===== config.mk =====
export PLATFORM = ihp-sg13g2
export DESIGN_NAME = apb_master_bridge
export DESIGN_NICKNAME = d
export VERILOG_FILES = /design/src/rtl/apb_master_bridge.sv
export SDC_FILE = /design/constraint.sdc
export NUM_CORES = 1
export LEC_CHECK = 0
export BUFFER_PORTS_ARGS = -buffer_cell sg13g2_buf_2
export CAP_MARGIN = 20
export CORE_MARGIN = 20
export CORE_UTILIZATION = 49
export DETAILED_ROUTE_END_ITERATION = 8
export GPL_TIMING_DRIVEN = 0
export HOLD_SLACK_MARGIN = 0.15
export PLACE_DENSITY = 0.81
export SYNTH_ARGS = -nofsm -noshare
export SYNTH_HDL_FRONTEND = slang
export SYNTH_SLANG_ARGS = --single-unit

===== constraint.sdc =====
create_clock -name PCLK -period 1.4 [get_ports PCLK]
set_clock_uncertainty 0.1 [all_clocks]
set_input_delay 0.14 -clock PCLK [delete_from_list [all_inputs] [get_ports PCLK]]
set_output_delay 0.14 -clock PCLK [all_outputs]
set_load 0.02 [all_outputs]

===== src/rtl/apb_master_bridge.sv =====
// APB requester for the 8-bit peripheral bus: turns valid/ready commands into
// SETUP/ACCESS transfers on two slaves and returns a one-cycle response.
module apb_master_bridge #(
  parameter int ADDR_W  = 8,
  parameter int DATA_W  = 8,
  parameter int TIMEOUT = 16
) (
  input  logic              PCLK,
  input  logic              PRESETn,
  input  logic              cmd_valid,
  output logic              cmd_ready,
  input  logic              cmd_write,
  input  logic [1:0]        cmd_sel,
  input  logic [ADDR_W-1:0] cmd_addr,
  input  logic [DATA_W-1:0] cmd_wdata,
  output logic              rsp_valid,
  output logic [DATA_W-1:0] rsp_rdata,
  output logic              rsp_err,
  output logic              PSEL1,
  output logic              PSEL2,
  output logic              PENABLE,
  output logic              PWRITE,
  output logic [ADDR_W-1:0] PADDR,
  output logic [DATA_W-1:0] PWDATA,
  input  logic              PREADY1,
  input  logic [DATA_W-1:0] PRDATA1,
  input  logic              PREADY2,
  input  logic [DATA_W-1:0] PRDATA2
);

  localparam int CNT_W = $clog2(TIMEOUT);
  localparam logic [CNT_W-1:0] CNT_LAST = CNT_W'(TIMEOUT - 1);

  typedef enum logic [1:0] {
    ST_IDLE   = 2'd0,
    ST_SETUP  = 2'd1,
    ST_ACCESS = 2'd2,
    ST_ERR    = 2'd3
  } state_t;

  state_t             state_r, state_s;
  logic               sel_r, sel_s;
  logic [CNT_W-1:0]   cnt_r, cnt_s;
  logic               psel1_r, psel1_s;
  logic               psel2_r, psel2_s;
  logic               penable_r, penable_s;
  logic               pwrite_r, pwrite_s;
  logic [ADDR_W-1:0]  paddr_r, paddr_s;
  logic [DATA_W-1:0]  pwdata_r, pwdata_s;
  logic               rsp_valid_r, rsp_valid_s;
  logic [DATA_W-1:0]  rsp_rdata_r, rsp_rdata_s;
  logic               rsp_err_r, rsp_err_s;
  logic               pready_s;
  logic [DATA_W-1:0]  prdata_s;

  // Route ready/data back from whichever slave the current transfer targets.
  always_comb begin
    if (sel_r) begin
      pready_s = PREADY2;
      prdata_s = PRDATA2;
    end else begin
      pready_s = PREADY1;
      prdata_s = PRDATA1;
    end
  end

  // Next-state and next-output logic for the transfer sequencer.
  always_comb begin
    state_s     = state_r;
    sel_s       = sel_r;
    cnt_s       = cnt_r;
    psel1_s     = psel1_r;
    psel2_s     = psel2_r;
    penable_s   = penable_r;
    pwrite_s    = pwrite_r;
    paddr_s     = paddr_r;
    pwdata_s    = pwdata_r;
    rsp_valid_s = 1'b0;
    rsp_rdata_s = rsp_rdata_r;
    rsp_err_s   = rsp_err_r;
    case (state_r)
      ST_IDLE: begin
        if (cmd_valid) begin
          pwrite_s = cmd_write;
          paddr_s  = cmd_addr;
          pwdata_s = cmd_wdata;
          sel_s    = cmd_sel[0];
          // Selects 2 and 3 have no slave behind them: fail without bus activity.
          if (cmd_sel[1] == 1'b0) begin
            state_s = ST_SETUP;
            psel1_s = ~cmd_sel[0];
            psel2_s = cmd_sel[0];
          end else begin
            state_s = ST_ERR;
          end
        end else begin
          state_s = ST_IDLE;
        end
      end
      ST_SETUP: begin
        state_s   = ST_ACCESS;
        penable_s = 1'b1;
        cnt_s     = {CNT_W{1'b0}};
      end
      ST_ACCESS: begin
        if (pready_s) begin
          state_s     = ST_IDLE;
          psel1_s     = 1'b0;
          psel2_s     = 1'b0;
          penable_s   = 1'b0;
          rsp_valid_s = 1'b1;
          rsp_err_s   = 1'b0;
          rsp_rdata_s = pwrite_r ? {DATA_W{1'b0}} : prdata_s;
        end else if (cnt_r == CNT_LAST) begin
          // TIMEOUT ACCESS cycles without PREADY: abandon the transfer.
          state_s     = ST_IDLE;
          psel1_s     = 1'b0;
          psel2_s     = 1'b0;
          penable_s   = 1'b0;
          rsp_valid_s = 1'b1;
          rsp_err_s   = 1'b1;
          rsp_rdata_s = {DATA_W{1'b0}};
        end else begin
          cnt_s = cnt_r + CNT_W'(1'b1);
        end
      end
      ST_ERR: begin
        state_s     = ST_IDLE;
        rsp_valid_s = 1'b1;
        rsp_err_s   = 1'b1;
        rsp_rdata_s = {DATA_W{1'b0}};
      end
      default: begin
        state_s   = ST_IDLE;
        psel1_s   = 1'b0;
        psel2_s   = 1'b0;
        penable_s = 1'b0;
      end
    endcase
  end

  // State and registered-output update.
  always_ff @(posedge PCLK or negedge PRESETn) begin
    if (!PRESETn) begin
      state_r     <= ST_IDLE;
      sel_r       <= 1'b0;
      cnt_r       <= {CNT_W{1'b0}};
      psel1_r     <= 1'b0;
      psel2_r     <= 1'b0;
      penable_r   <= 1'b0;
      pwrite_r    <= 1'b0;
      paddr_r     <= {ADDR_W{1'b0}};
      pwdata_r    <= {DATA_W{1'b0}};
      rsp_valid_r <= 1'b0;
      rsp_rdata_r <= {DATA_W{1'b0}};
      rsp_err_r   <= 1'b0;
    end else begin
      state_r     <= state_s;
      sel_r       <= sel_s;
      cnt_r       <= cnt_s;
      psel1_r     <= psel1_s;
      psel2_r     <= psel2_s;
      penable_r   <= penable_s;
      pwrite_r    <= pwrite_s;
      paddr_r     <= paddr_s;
      pwdata_r    <= pwdata_s;
      rsp_valid_r <= rsp_valid_s;
      rsp_rdata_r <= rsp_rdata_s;
      rsp_err_r   <= rsp_err_s;
    end
  end

  assign cmd_ready = (state_r == ST_IDLE);
  assign PSEL1     = psel1_r;
  assign PSEL2     = psel2_r;
  assign PENABLE   = penable_r;
  assign PWRITE    = pwrite_r;
  assign PADDR     = paddr_r;
  assign PWDATA    = pwdata_r;
  assign rsp_valid = rsp_valid_r;
  assign rsp_rdata = rsp_rdata_r;
  assign rsp_err   = rsp_err_r;

endmodule


Yosys cells after proc, flatten, opt, wreduce, memory -nomap -nowiden
Cells that the tools add are included.
Word-level totals
  register bits: 37
  bits of input ports: 40
  output and inout bits: 31
  logic and storage cells: 61
Operators by class
  $add $sub $neg: 1
  equality and inequality tests: 9
  muxes and demuxes: 29
  bitwise logic cells: 1
  reduce and logical (&&, ||, !) cells: 9
Operators by type and width (count)
  2-to-1 mux 8 bit: 4
  one-hot mux 8 bit (2 select lines): 1
  2-to-1 mux 1 bit: 11
  one-hot mux 1 bit (2 select lines): 5
  2-to-1 mux 2 bit: 4
  2-to-1 mux 4 bit: 2
  != test 2 bit (second input constant): 4
  one-hot mux 2 bit (4 select lines): 1
  one-hot mux 4 bit (2 select lines): 1
  AND reduction 2 bit: 3
  nonzero test 2 bit: 3
  adder 4 x 1 -> 4 bit (second input constant): 1
  == test 2 bit (second input constant): 2
  == test 4 bit (second input constant): 1
  AND reduction 4 bit: 1
  != test 3 bit (second input constant): 1
  AND reduction 3 bit: 1
  == test 2 x 1 -> 1 bit (second input constant): 1
  zero test 2 bit: 1
  NOT 1 bit: 1

Logic depth before layout (Yosys ltp)
Gate-level depths: netlist of the first run.
  word-level depth: 4
  depth in mapped cells: 6
  gate-level depth less buffers: 4

Worst setup path after synthesis of the first run
Ideal clock, no wire load.
  path type: register -> register
  from: register state_r[0]
  to: register paddr_r[0] (netlist: PADDR[0])
  setup time: 119 ps
  arrival: 850 ps
  setup slack: 331 ps
  cell stages (with the launch flop): 6
  buffers on the path: 2
  clock period less this slack: 1069 ps
  path through: dfrbpq_1 buf_2 nor2_1 nand2_1 buf_2 mux2_1
Between the ends
  word-level cells in the longest chain between the ends: 2
RTL lines
  from (decl): line 41  | state_t state_r, state_s;
  from (signal assigned): line 158  | state_r <= state_s;
  zero test 2 bit
  net cmd_ready: line 11  | output logic cmd_ready,
  AND reduction 2 bit (no line)
  to (signal assigned): line 152  | paddr_r <= {ADDR_W{1'b0}};
  to (signal assigned): line 165  | paddr_r <= paddr_s;
  to (decl): line 48  | logic [ADDR_W-1:0] paddr_r, paddr_s;
The timed path passes the listed nets, and every way through them passes these cells.
A chain may end at the register's enable or synchronous reset.

Worst setup path in the final report of the first run
  from: register sel_r
  to: register rsp_rdata_r[4] (netlist: rsp_rdata[4])
Between the ends
  word-level cells in the longest chain between the ends: 4
RTL lines
  from (decl): line 42  | logic sel_r, sel_s;
  from (signal assigned): line 159  | sel_r <= sel_s;
  2-to-1 mux 8 bit: line 58  | if (sel_r) begin
  2-to-1 mux 8 bit: line 113  | rsp_rdata_s = pwrite_r ? {DATA_W{1'b0}} : prdata_s;
  2-to-1 mux 8 bit: line 106  | if (pready_s) begin
  one-hot mux 8 bit (2 select lines): line 81  | case (state_r)
  to (signal assigned): line 155  | rsp_rdata_r <= {DATA_W{1'b0}};
  to (signal assigned): line 168  | rsp_rdata_r <= rsp_rdata_s;
  to (decl): line 51  | logic [DATA_W-1:0] rsp_rdata_r, rsp_rdata_s;
Several ways; a longest one is shown, not always the timed one.

==> results.tsv, run 1 <==
metric	value	unit
outcome	finished, final reports clean	
grt_use_metal4	0.205	%
initial_core_util	53.1	%
antenna_found_initial	0	
yosys.area.top_type	dfrbpq_1	
final_layout_size_suffix_gt1_share	33.3	%
worstSetupPathType	register to register	
drv_slew	0	
die_y	117	um
final_util	79.9	%
avgRoutedWirePerCell	31.3	um
finalNonFillerCells	270	
drcViolationCount	0	
cts_tree	built	
dp_slack	88.3	ps
cts_max_level	3	
clock-root-buffer	buf_4	
timing.fmax	740	MHz
clockBufferDepth	2	
synth.distinct_cells	23	
antenna_left	0	
first_pass_iters	4	
ys_ff_latch	37	
hold_viol	0	
slew-limit-headroom	86.8	%
grt_busiest_layer	Metal2	
holdWs	201	ps
hold_path_class	register to register	
port_buffers	70	
reg2regPathDepth	6	
cp_max_fo	8	
track_usage	8.13	%
hold_path_depth	2	
finalSetupViolCount	0	
synthCells	140	
fin_crit	1350	ps
metal3_usage	9.97	%
crit_path_end_kind	register	
cts.sink_count	37	
totalWireLength	8460	um
cap_violations	0	
critical_path_arrival	1340	ps
clock_latency	220	ps
first_global_vias	1614	
clk_pin_slew	40	ps
syn-cell-area	2930	um2
tightest_slew	331	ps
antenna-diode-count	0	
die_w	117	um
synth_top_cells_by_area	dfrbpq_1, mux2_1, o21ai_1	
worst_slack	48.4	ps
rrSetupSlack	50	ps
grt_pass1_wl	12100	um
hpwlAfterDp	5530	um
via_per_inst	6.00	
ios	71	
vias	1620	
fanout_violations	0	
setup_tns	0	ps
seq_area_frac_synth	61.9	%
rows	19	
power_density	959	nW/um2
die-area	13800	um2
nWellTaps	0	
grt_max_degree	9	
core_area	5520	um2
fin_crit_sh	96.5	%
finish.net_count	309	
placedCellCount	221	
gp_congestion	0.565	
synth_top_area_share	61.9	%
leakagePower	117	nW
drt_iter0_markers	137	
ir_worst_vdd	6.10	mV
groute.layer.metal2.usage	24.2	%
synth.avg_cell_area	20.9	um2
grt-ovfl-total	0	
start_kind	register	
cts_buffers	9	
critPathRequiredTime	1390	ps
syn_nets	180	
fillerInstances	183	
synth_warnings	1	
syn2layout_area_growth	50.6	%
==> placed cells by master, fill, tap and decap left out, types with 2 or more instances in the layout <==
cell and n:
buf_2 75, dfrbpq_1 37, dlygate4sd3_1 37, o21ai_1 20
mux2_1 18, a21oi_1 15, buf_1 12, nor2b_1 11
inv_1 10, buf_4 10, nand2_1 4, nand3_1 3
nor2_2 2, nand3b_1 2, nor2_1 2, nor3_1 2
a221oi_1 2
==> final cells by class <==
type                            instances  area, um2  share of cell area [%]
Buffer                                  8       79.8                    1.81
Clock buffer                            9        131                    2.96
Clock inverter                          3       16.3                   0.370
Inverter                                7       38.1                   0.864
Multi-Input combinational cell         88       1000                    22.7
Sequential cell                        37       1810                    41.1
Timing Repair Buffer                  118       1330                    30.2
==> cell families (layout without fill, tap and decap cells) <==
logic type,after synthesis,after routing,share of synthesized area (%)
compound gates,38,38,12.2
buf+inv,15,145,4.03
flops,37,37,61.9
mux,19,19,11.8
simple gates,31,31,10.0
==> path summary, 6_finish.rpt <==
kind                                             to                     start
setup / recovery           rsp_rdata[4]$_DFFE_PN0P_         sel_r$_DFFE_PN0P_
hold / removal             rsp_rdata[5]$_DFFE_PN0P_  rsp_rdata[5]$_DFFE_PN0P_
setup reg to reg           rsp_rdata[4]$_DFFE_PN0P_         sel_r$_DFFE_PN0P_
hold reg to reg            rsp_rdata[5]$_DFFE_PN0P_  rsp_rdata[5]$_DFFE_PN0P_
max in group asynchronous  rsp_rdata[7]$_DFFE_PN0P_                   PRESETn
min in group asynchronous    state_r[1]$_DFFE_PN0P_                   PRESETn
==> per-stage QoR <==
step / power [mW] / cell area (um2)
2_1_floorplan: 2.97 / 2930
3_3_place_gp: 3.42 / 3560
3_5_place_dp: 3.52 / 3640
4_1_cts: 4.14 / 4390
5_1_grt: 4.40 / 4410
6_report: 4.23 / 4410
==> report_power, final <==
group	total, mW	switching, mW	internal (mW)
combinational	1.52	0.795	0.725
clock	0.493	0.251	0.242
sequential	2.21	0.179	2.04
==> worst max-delay path, stage by stage, from the launching register on <==
cell and delay (ps):
dfrbpq_1 190, buf_8 90, buf_1 110, buf_4 140
a21oi_1 90, dlygate4sd3_1 420, o21ai_1 100
==> cells in the mapped netlist (all sizes together) <==
library cell / count
nand2b: 1
nor3: 3
o21ai: 20
a221oi: 2
inv: 7
and2: 1
a21oi: 15
nand2: 4
nand3b: 2
nand3: 3
a22oi: 1
dfrbpq: 37
and4: 1
mux2: 19
buf: 8
nor2b: 11
and3: 1
nor2: 4
==> registers in the layout, indices dropped and copies added, names as in the netlist <==
name and count:
state_r 2, cnt_r 4, PWDATA 8, rsp_err 1, PADDR 8, PSEL1 1
PSEL2 1, PWRITE 1, sel_r 1, rsp_rdata 8, rsp_valid 1, PENABLE 1
==> what timing repair did <==
action                                  in CTS  in global routing
endpoints found under the hold margin       31                  0
gates resized for setup                      0                  5
setup buffers                                0                  0
hold buffers                                37                  0
endpoints found under the setup margin       0                 20
==> per-layer routing <==
| layer | part of all wire [%] | vias to the layer above | wire length (um) |
|---|---|---|---|
| Metal4 | 5.8 | 0 | 487 |
| Metal2 | 59 | 787 | 4980 |
| Metal1 | - | 777 | - |
| Metal5 | 0 | - | 0 |
| Metal3 | 35 | 56 | 2990 |
No activity file was read; power rests on OpenSTA's default activity.
==> run 2, diff against run 1 <==
Settings changed: SETUP_SLACK_MARGIN set to 0.4.
==> run 2 against run 1 <==
Sequential power up 2%. Critical path depth is 1 lower. First-iteration DRC count up 70%. Final cell count grew 7.8%. Largest cell class unchanged. Combinational power up 24%. Total power rose by 9.5%. Design area is 10% higher. Via count increased by 18%. Sequential share of layout area down 3.7 points. Core utilization increased by 8.3 points.
==> results.tsv, run 2 (synthesized netlist as in run 1, its figures left out) <==
metric	value	unit
cp_num_buf_inv	1	
hpwlAfterDp	5360	um
hold_viol	0	
critical_path_arrival	1150	ps
layout_commonest_cell	buf_2	
worstSetupPathType	register to register	
avgRoutedWirePerCell	36.8	um
fillerInstances	141	
antenna-diode-count	0	
critPathTopFamily	compound AO/OA/AOI/OAI gates	
tightest_slew	249	ps
grt_max_degree	9	
cts_tree	built	
nWellTaps	0	
multi_input_area	1040	um2
antenna_found_initial	0	
ff_latch_area	1820	um2
outcome	finished, final reports clean	
holdWs	213	ps
port_buffers	70	
setup_tns	0	ps
slew-limit-headroom	90.1	%
crit_chain	buf_8 > mux2_2 > o21ai_1 > nand3_1 > o21ai_1	
ir_worst_vdd	7.54	mV
clock-root-buffer	buf_4	
totalWireLength	10700	um
gp_congestion	0.556	
drv_slew	0	
grt_pass1_wl	12900	um
start_kind	register	
die_w	117	um
fin_crit_sh	83.1	%
hold_path_class	register to register	
rows	19	
antenna_left	0	
via_per_inst	6.57	
cpMostUsedCell	o21ai_1	
initial_core_util	53.1	%
rsz0062_at_grt	yes	
max_stage_delay	220	ps
critPathRequiredTime	1380	ps
vias	1912	
worst_path_max_delay_cell	o21ai_1	
core_area	5520	um2
crit_path_end_kind	register	
first_pass_iters	4	
first_global_vias	1736	
timing.fmax	860	MHz
clockBufferDepth	2	
cap_violations	0	
cp_max_fo	6	
layout_common_cells	buf_2, dlygate4sd3_1, dfrbpq_1	
track_usage	8.76	%
die_y	117	um
drt_iter0_markers	233	
clock_latency	220	ps
leakagePower	101	nW
finish.net_count	330	
cts_max_level	3	
final_layout_size_suffix_gt1_share	40.9	%
cts.sink_count	37	
fin_crit	1160	ps
cts_buffers	9	
finalSetupViolCount	0	
power_density	951	nW/um2
fanout_violations	0	
clk_pin_slew	50	ps
syn2layout_area_growth	66.2	%
drcViolationCount	0	
ios	71	
grt-ovfl-total	0	
die-area	13800	um2
final_util	88.2	%
run 2: cell types whose count changed in the layout (fill, tap and decap cells not counted), moves of 5 or more:
cell      change
dfrbpq_2      +5
buf_1         +6
dfrbpq_1      -5
buf_8         +7
run 2: worst min-delay path, cell delays in order (launching register included):
cell,delay (ps)
dfrbpq_2,200
a21oi_2,40
a221oi_1,40
run 2: timing repair:
action | in CTS | in global routing
endpoints found under the hold margin | 30 | 0
hold buffers | 37 | 0
endpoints found under the setup margin | 34 | 53
resized for setup | 23 | 28
setup buffers | 11 | 10
pin swaps | 6 | 12
run 2: path summary, 6_finish.rpt:
kind                                              end                 start  cells past startpoint  slack, ps
worst max-delay path                PSEL1$_DFFE_PN0P_     sel_r$_DFFE_PN0P_                      5        240
worst min-delay path             cnt_r[2]$_DFFE_PN0P_  cnt_r[2]$_DFFE_PN0P_                      2        210
worst max register to register      PSEL1$_DFFE_PN0P_     sel_r$_DFFE_PN0P_                      5        240
worst min register to register   cnt_r[2]$_DFFE_PN0P_  cnt_r[2]$_DFFE_PN0P_                      2        210
max in group asynchronous           PSEL1$_DFFE_PN0P_               PRESETn                      4        460
min in group asynchronous       PWDATA[5]$_DFFE_PN0P_               PRESETn                      2        240
run 2: metrics by stage:
stage / cells / total power, mW / worst slack, ps / area (um2)
detailed placement: 221 / 3.50 / 123 / 3650
floorplan: 140 / 2.97 / 377 / 2930
finish: 291 / 4.63 / 237 / 4870
global placement: 210 / 3.43 / 248 / 3570
global route: 291 / 4.77 / 198 / 4870
CTS: 281 / 4.26 / 342 / 4650
run 2: routing by layer:
layer   global-route usage [%]  wire length, um
Metal4                    1.20             1310
Metal3                    10.9             3750
Metal2                    25.0             5580
Metal5                       0               67
run 2: final cells by class:
class	count	area share, %
clock buffer	9	2.68
buffer	8	2.76
multi-input combinational	88	21.3
sequential	37	37.4
inverter	7	1.04
clock inverter	3	0.336
timing repair buffer	139	34.5
run 2: power by group:
part           internal (mW)  switching (mW)
Sequential              2.05           0.204
Combinational          0.930           0.952
Clock                  0.242           0.255
Total                   3.22            1.41
==> run 3, diff against run 2 <==
Clock period 1.4 ns to 1.2 ns, I/O delays scaled along.
==> run 3 against run 2 <==
The flow now finishes with violations (negative setup slack). Clock power grew 19%. Die area is the same. Worst hold slack gained 8.2 ps. Core utilization grew 1.6 points. Largest power group unchanged.
==> results.tsv, run 3 (synthesized netlist as in run 1, its figures left out) <==
metric	value	unit
fin_crit	1270	ps
p_int	3.88	mW
slew-limit-headroom	90.0	%
final_layout_size_suffix_gt1_share	39.4	%
initial_core_util	53.1	%
totalWireLength	12000	um
drt_iter0_markers	251	
syn2layout_area_growth	69.1	%
cap_violations	0	
fanout_violations	0	
worstSetupPathType	register to register	
first_global_vias	1807	
grt_pass1_wl	14700	um
gp_congestion	0.586	
layout_commonest_cell	buf_2	
vias	2047	
fin_crit_sh	105	%
finalNonFillerCells	289	
clk_pin_slew	50	ps
cts_buffers	9	
clock_latency	230	ps
finish.net_count	328	
grt_max_degree	9	
via_per_inst	7.08	
cts_max_level	3	
antenna-diode-count	0	
antenna_found_initial	0	
combPwrFrac	42.3	%
timing.fmax	790	MHz
die_y	117	um
die-area	13800	um2
finalSetupViolCount	11	
tightest_slew	251	ps
avgRoutedWirePerCell	41.6	um
p_sw_share	31.4	%
grt-ovfl-total	0	
cts_tree	built	
nWellTaps	0	
ios	71	
hpwlAfterDp	5440	um
hold_path_class	register to register	
worst_slack	-65.2	ps
antenna_left	0	
power	5.66	mW
critPathRequiredTime	1170	ps
ir_worst_vdd	9.60	mV
track_usage	10.1	%
port_buffers	70	
clockBufferDepth	2	
cp_max_fo	8	
placedCellCount	221	
clkPwrFrac	10.5	%
first_pass_iters	4	
power_density	1140	nW/um2
fillerInstances	122	
rows	19	
critical_path_arrival	1240	ps
die_w	117	um
core_area	5520	um2
leakagePower	101	nW
crit_path_end_kind	register	
drv_slew	0	
drcViolationCount	0	
hold_viol	0	
cts.sink_count	37	
violations	negative setup slack	
clock-root-buffer	buf_4	
start_kind	register	
rsz0062_at_grt	yes	
pwr-share-seq	47.2	%
layout_common_cells	buf_2, dlygate4sd3_1, dfrbpq_1	
outcome	finished with violations	
p_sw	1.77	mW
run 3: power by group through the flow:
stage | logic (mW) | registers, mW | clock network, mW
final | 2.39 | 2.67 | 0.594
after detailed placement | 1.55 | 2.58 | 0
after floorplan | 0.718 | 2.79 | 0
after global placement | 1.48 | 2.56 | 0
after global routing | 2.48 | 2.69 | 0.649
after CTS | 1.87 | 2.57 | 0.573
run 3: per-layer routing:
metal   share of wire [%]  track usage, %  vias up  wire (um)
Metal1                  -               -      816          -
Metal2                 52            29.0     1024       6240
Metal3                 35            12.4      195       4240
Metal4                 12            1.51       12       1430
Metal5               0.92               0        -        110
run 3: timing repair:
| action | 4_1_cts | 5_1_grt |
|---|---|---|
| setup buffers | 10 | 9 |
| hold buffers | 37 | 0 |
| pin swaps | 12 | 5 |
| hold endpoints to repair | 31 | 0 |
| endpoints found under the setup margin | 38 | 53 |
| gates resized for setup | 24 | 24 |
run 3: final timing paths:
path,startpoint,end,slack [ps],cells after the start
max,sel_r$_DFFE_PN0P_,rsp_rdata[2]$_DFFE_PN0P_,-70,6
min,PADDR[1]$_DFFE_PN0P_,PADDR[1]$_DFFE_PN0P_,220,1
max reg2reg,sel_r$_DFFE_PN0P_,rsp_rdata[2]$_DFFE_PN0P_,-70,6
min reg2reg,PADDR[1]$_DFFE_PN0P_,PADDR[1]$_DFFE_PN0P_,220,1
max in group asynchronous,PRESETn,PADDR[0]$_DFFE_PN0P_,350,4
min in group asynchronous,PRESETn,sel_r$_DFFE_PN0P_,330,3
run 3: area by class of cell:
class / instances / area (um2) / area share [%]
multi-input combinational: 88 / 1020 / 20.6
inverter: 7 / 50.8 / 1.03
buffer: 8 / 132 / 2.67
clock inverter: 3 / 16.3 / 0.330
sequential: 37 / 1820 / 36.8
timing repair buffer: 137 / 1780 / 35.9
clock buffer: 9 / 131 / 2.64
run 3: through the flow:
step,hold slack [ps],setup slack [ps],setup TNS [ps],util (%),instance area (um2)
floorplan,102,177,0,-,2970
global placement,174,64.5,0,65.4,3610
detailed placement,178,-92.0,-1190,66.8,3690
CTS,198,138,0,84.8,4680
global route,228,-150,-760,89.8,4950
finish,222,-65.2,-218,89.8,4950
run 3: worst max-delay path, cell delays in order, from the launching register on:
cell and delay (ps):
dfrbpq_2 200, buf_8 70, buf_1 80, buf_1 130, buf_1 200, a21oi_1 170, o21ai_1 160
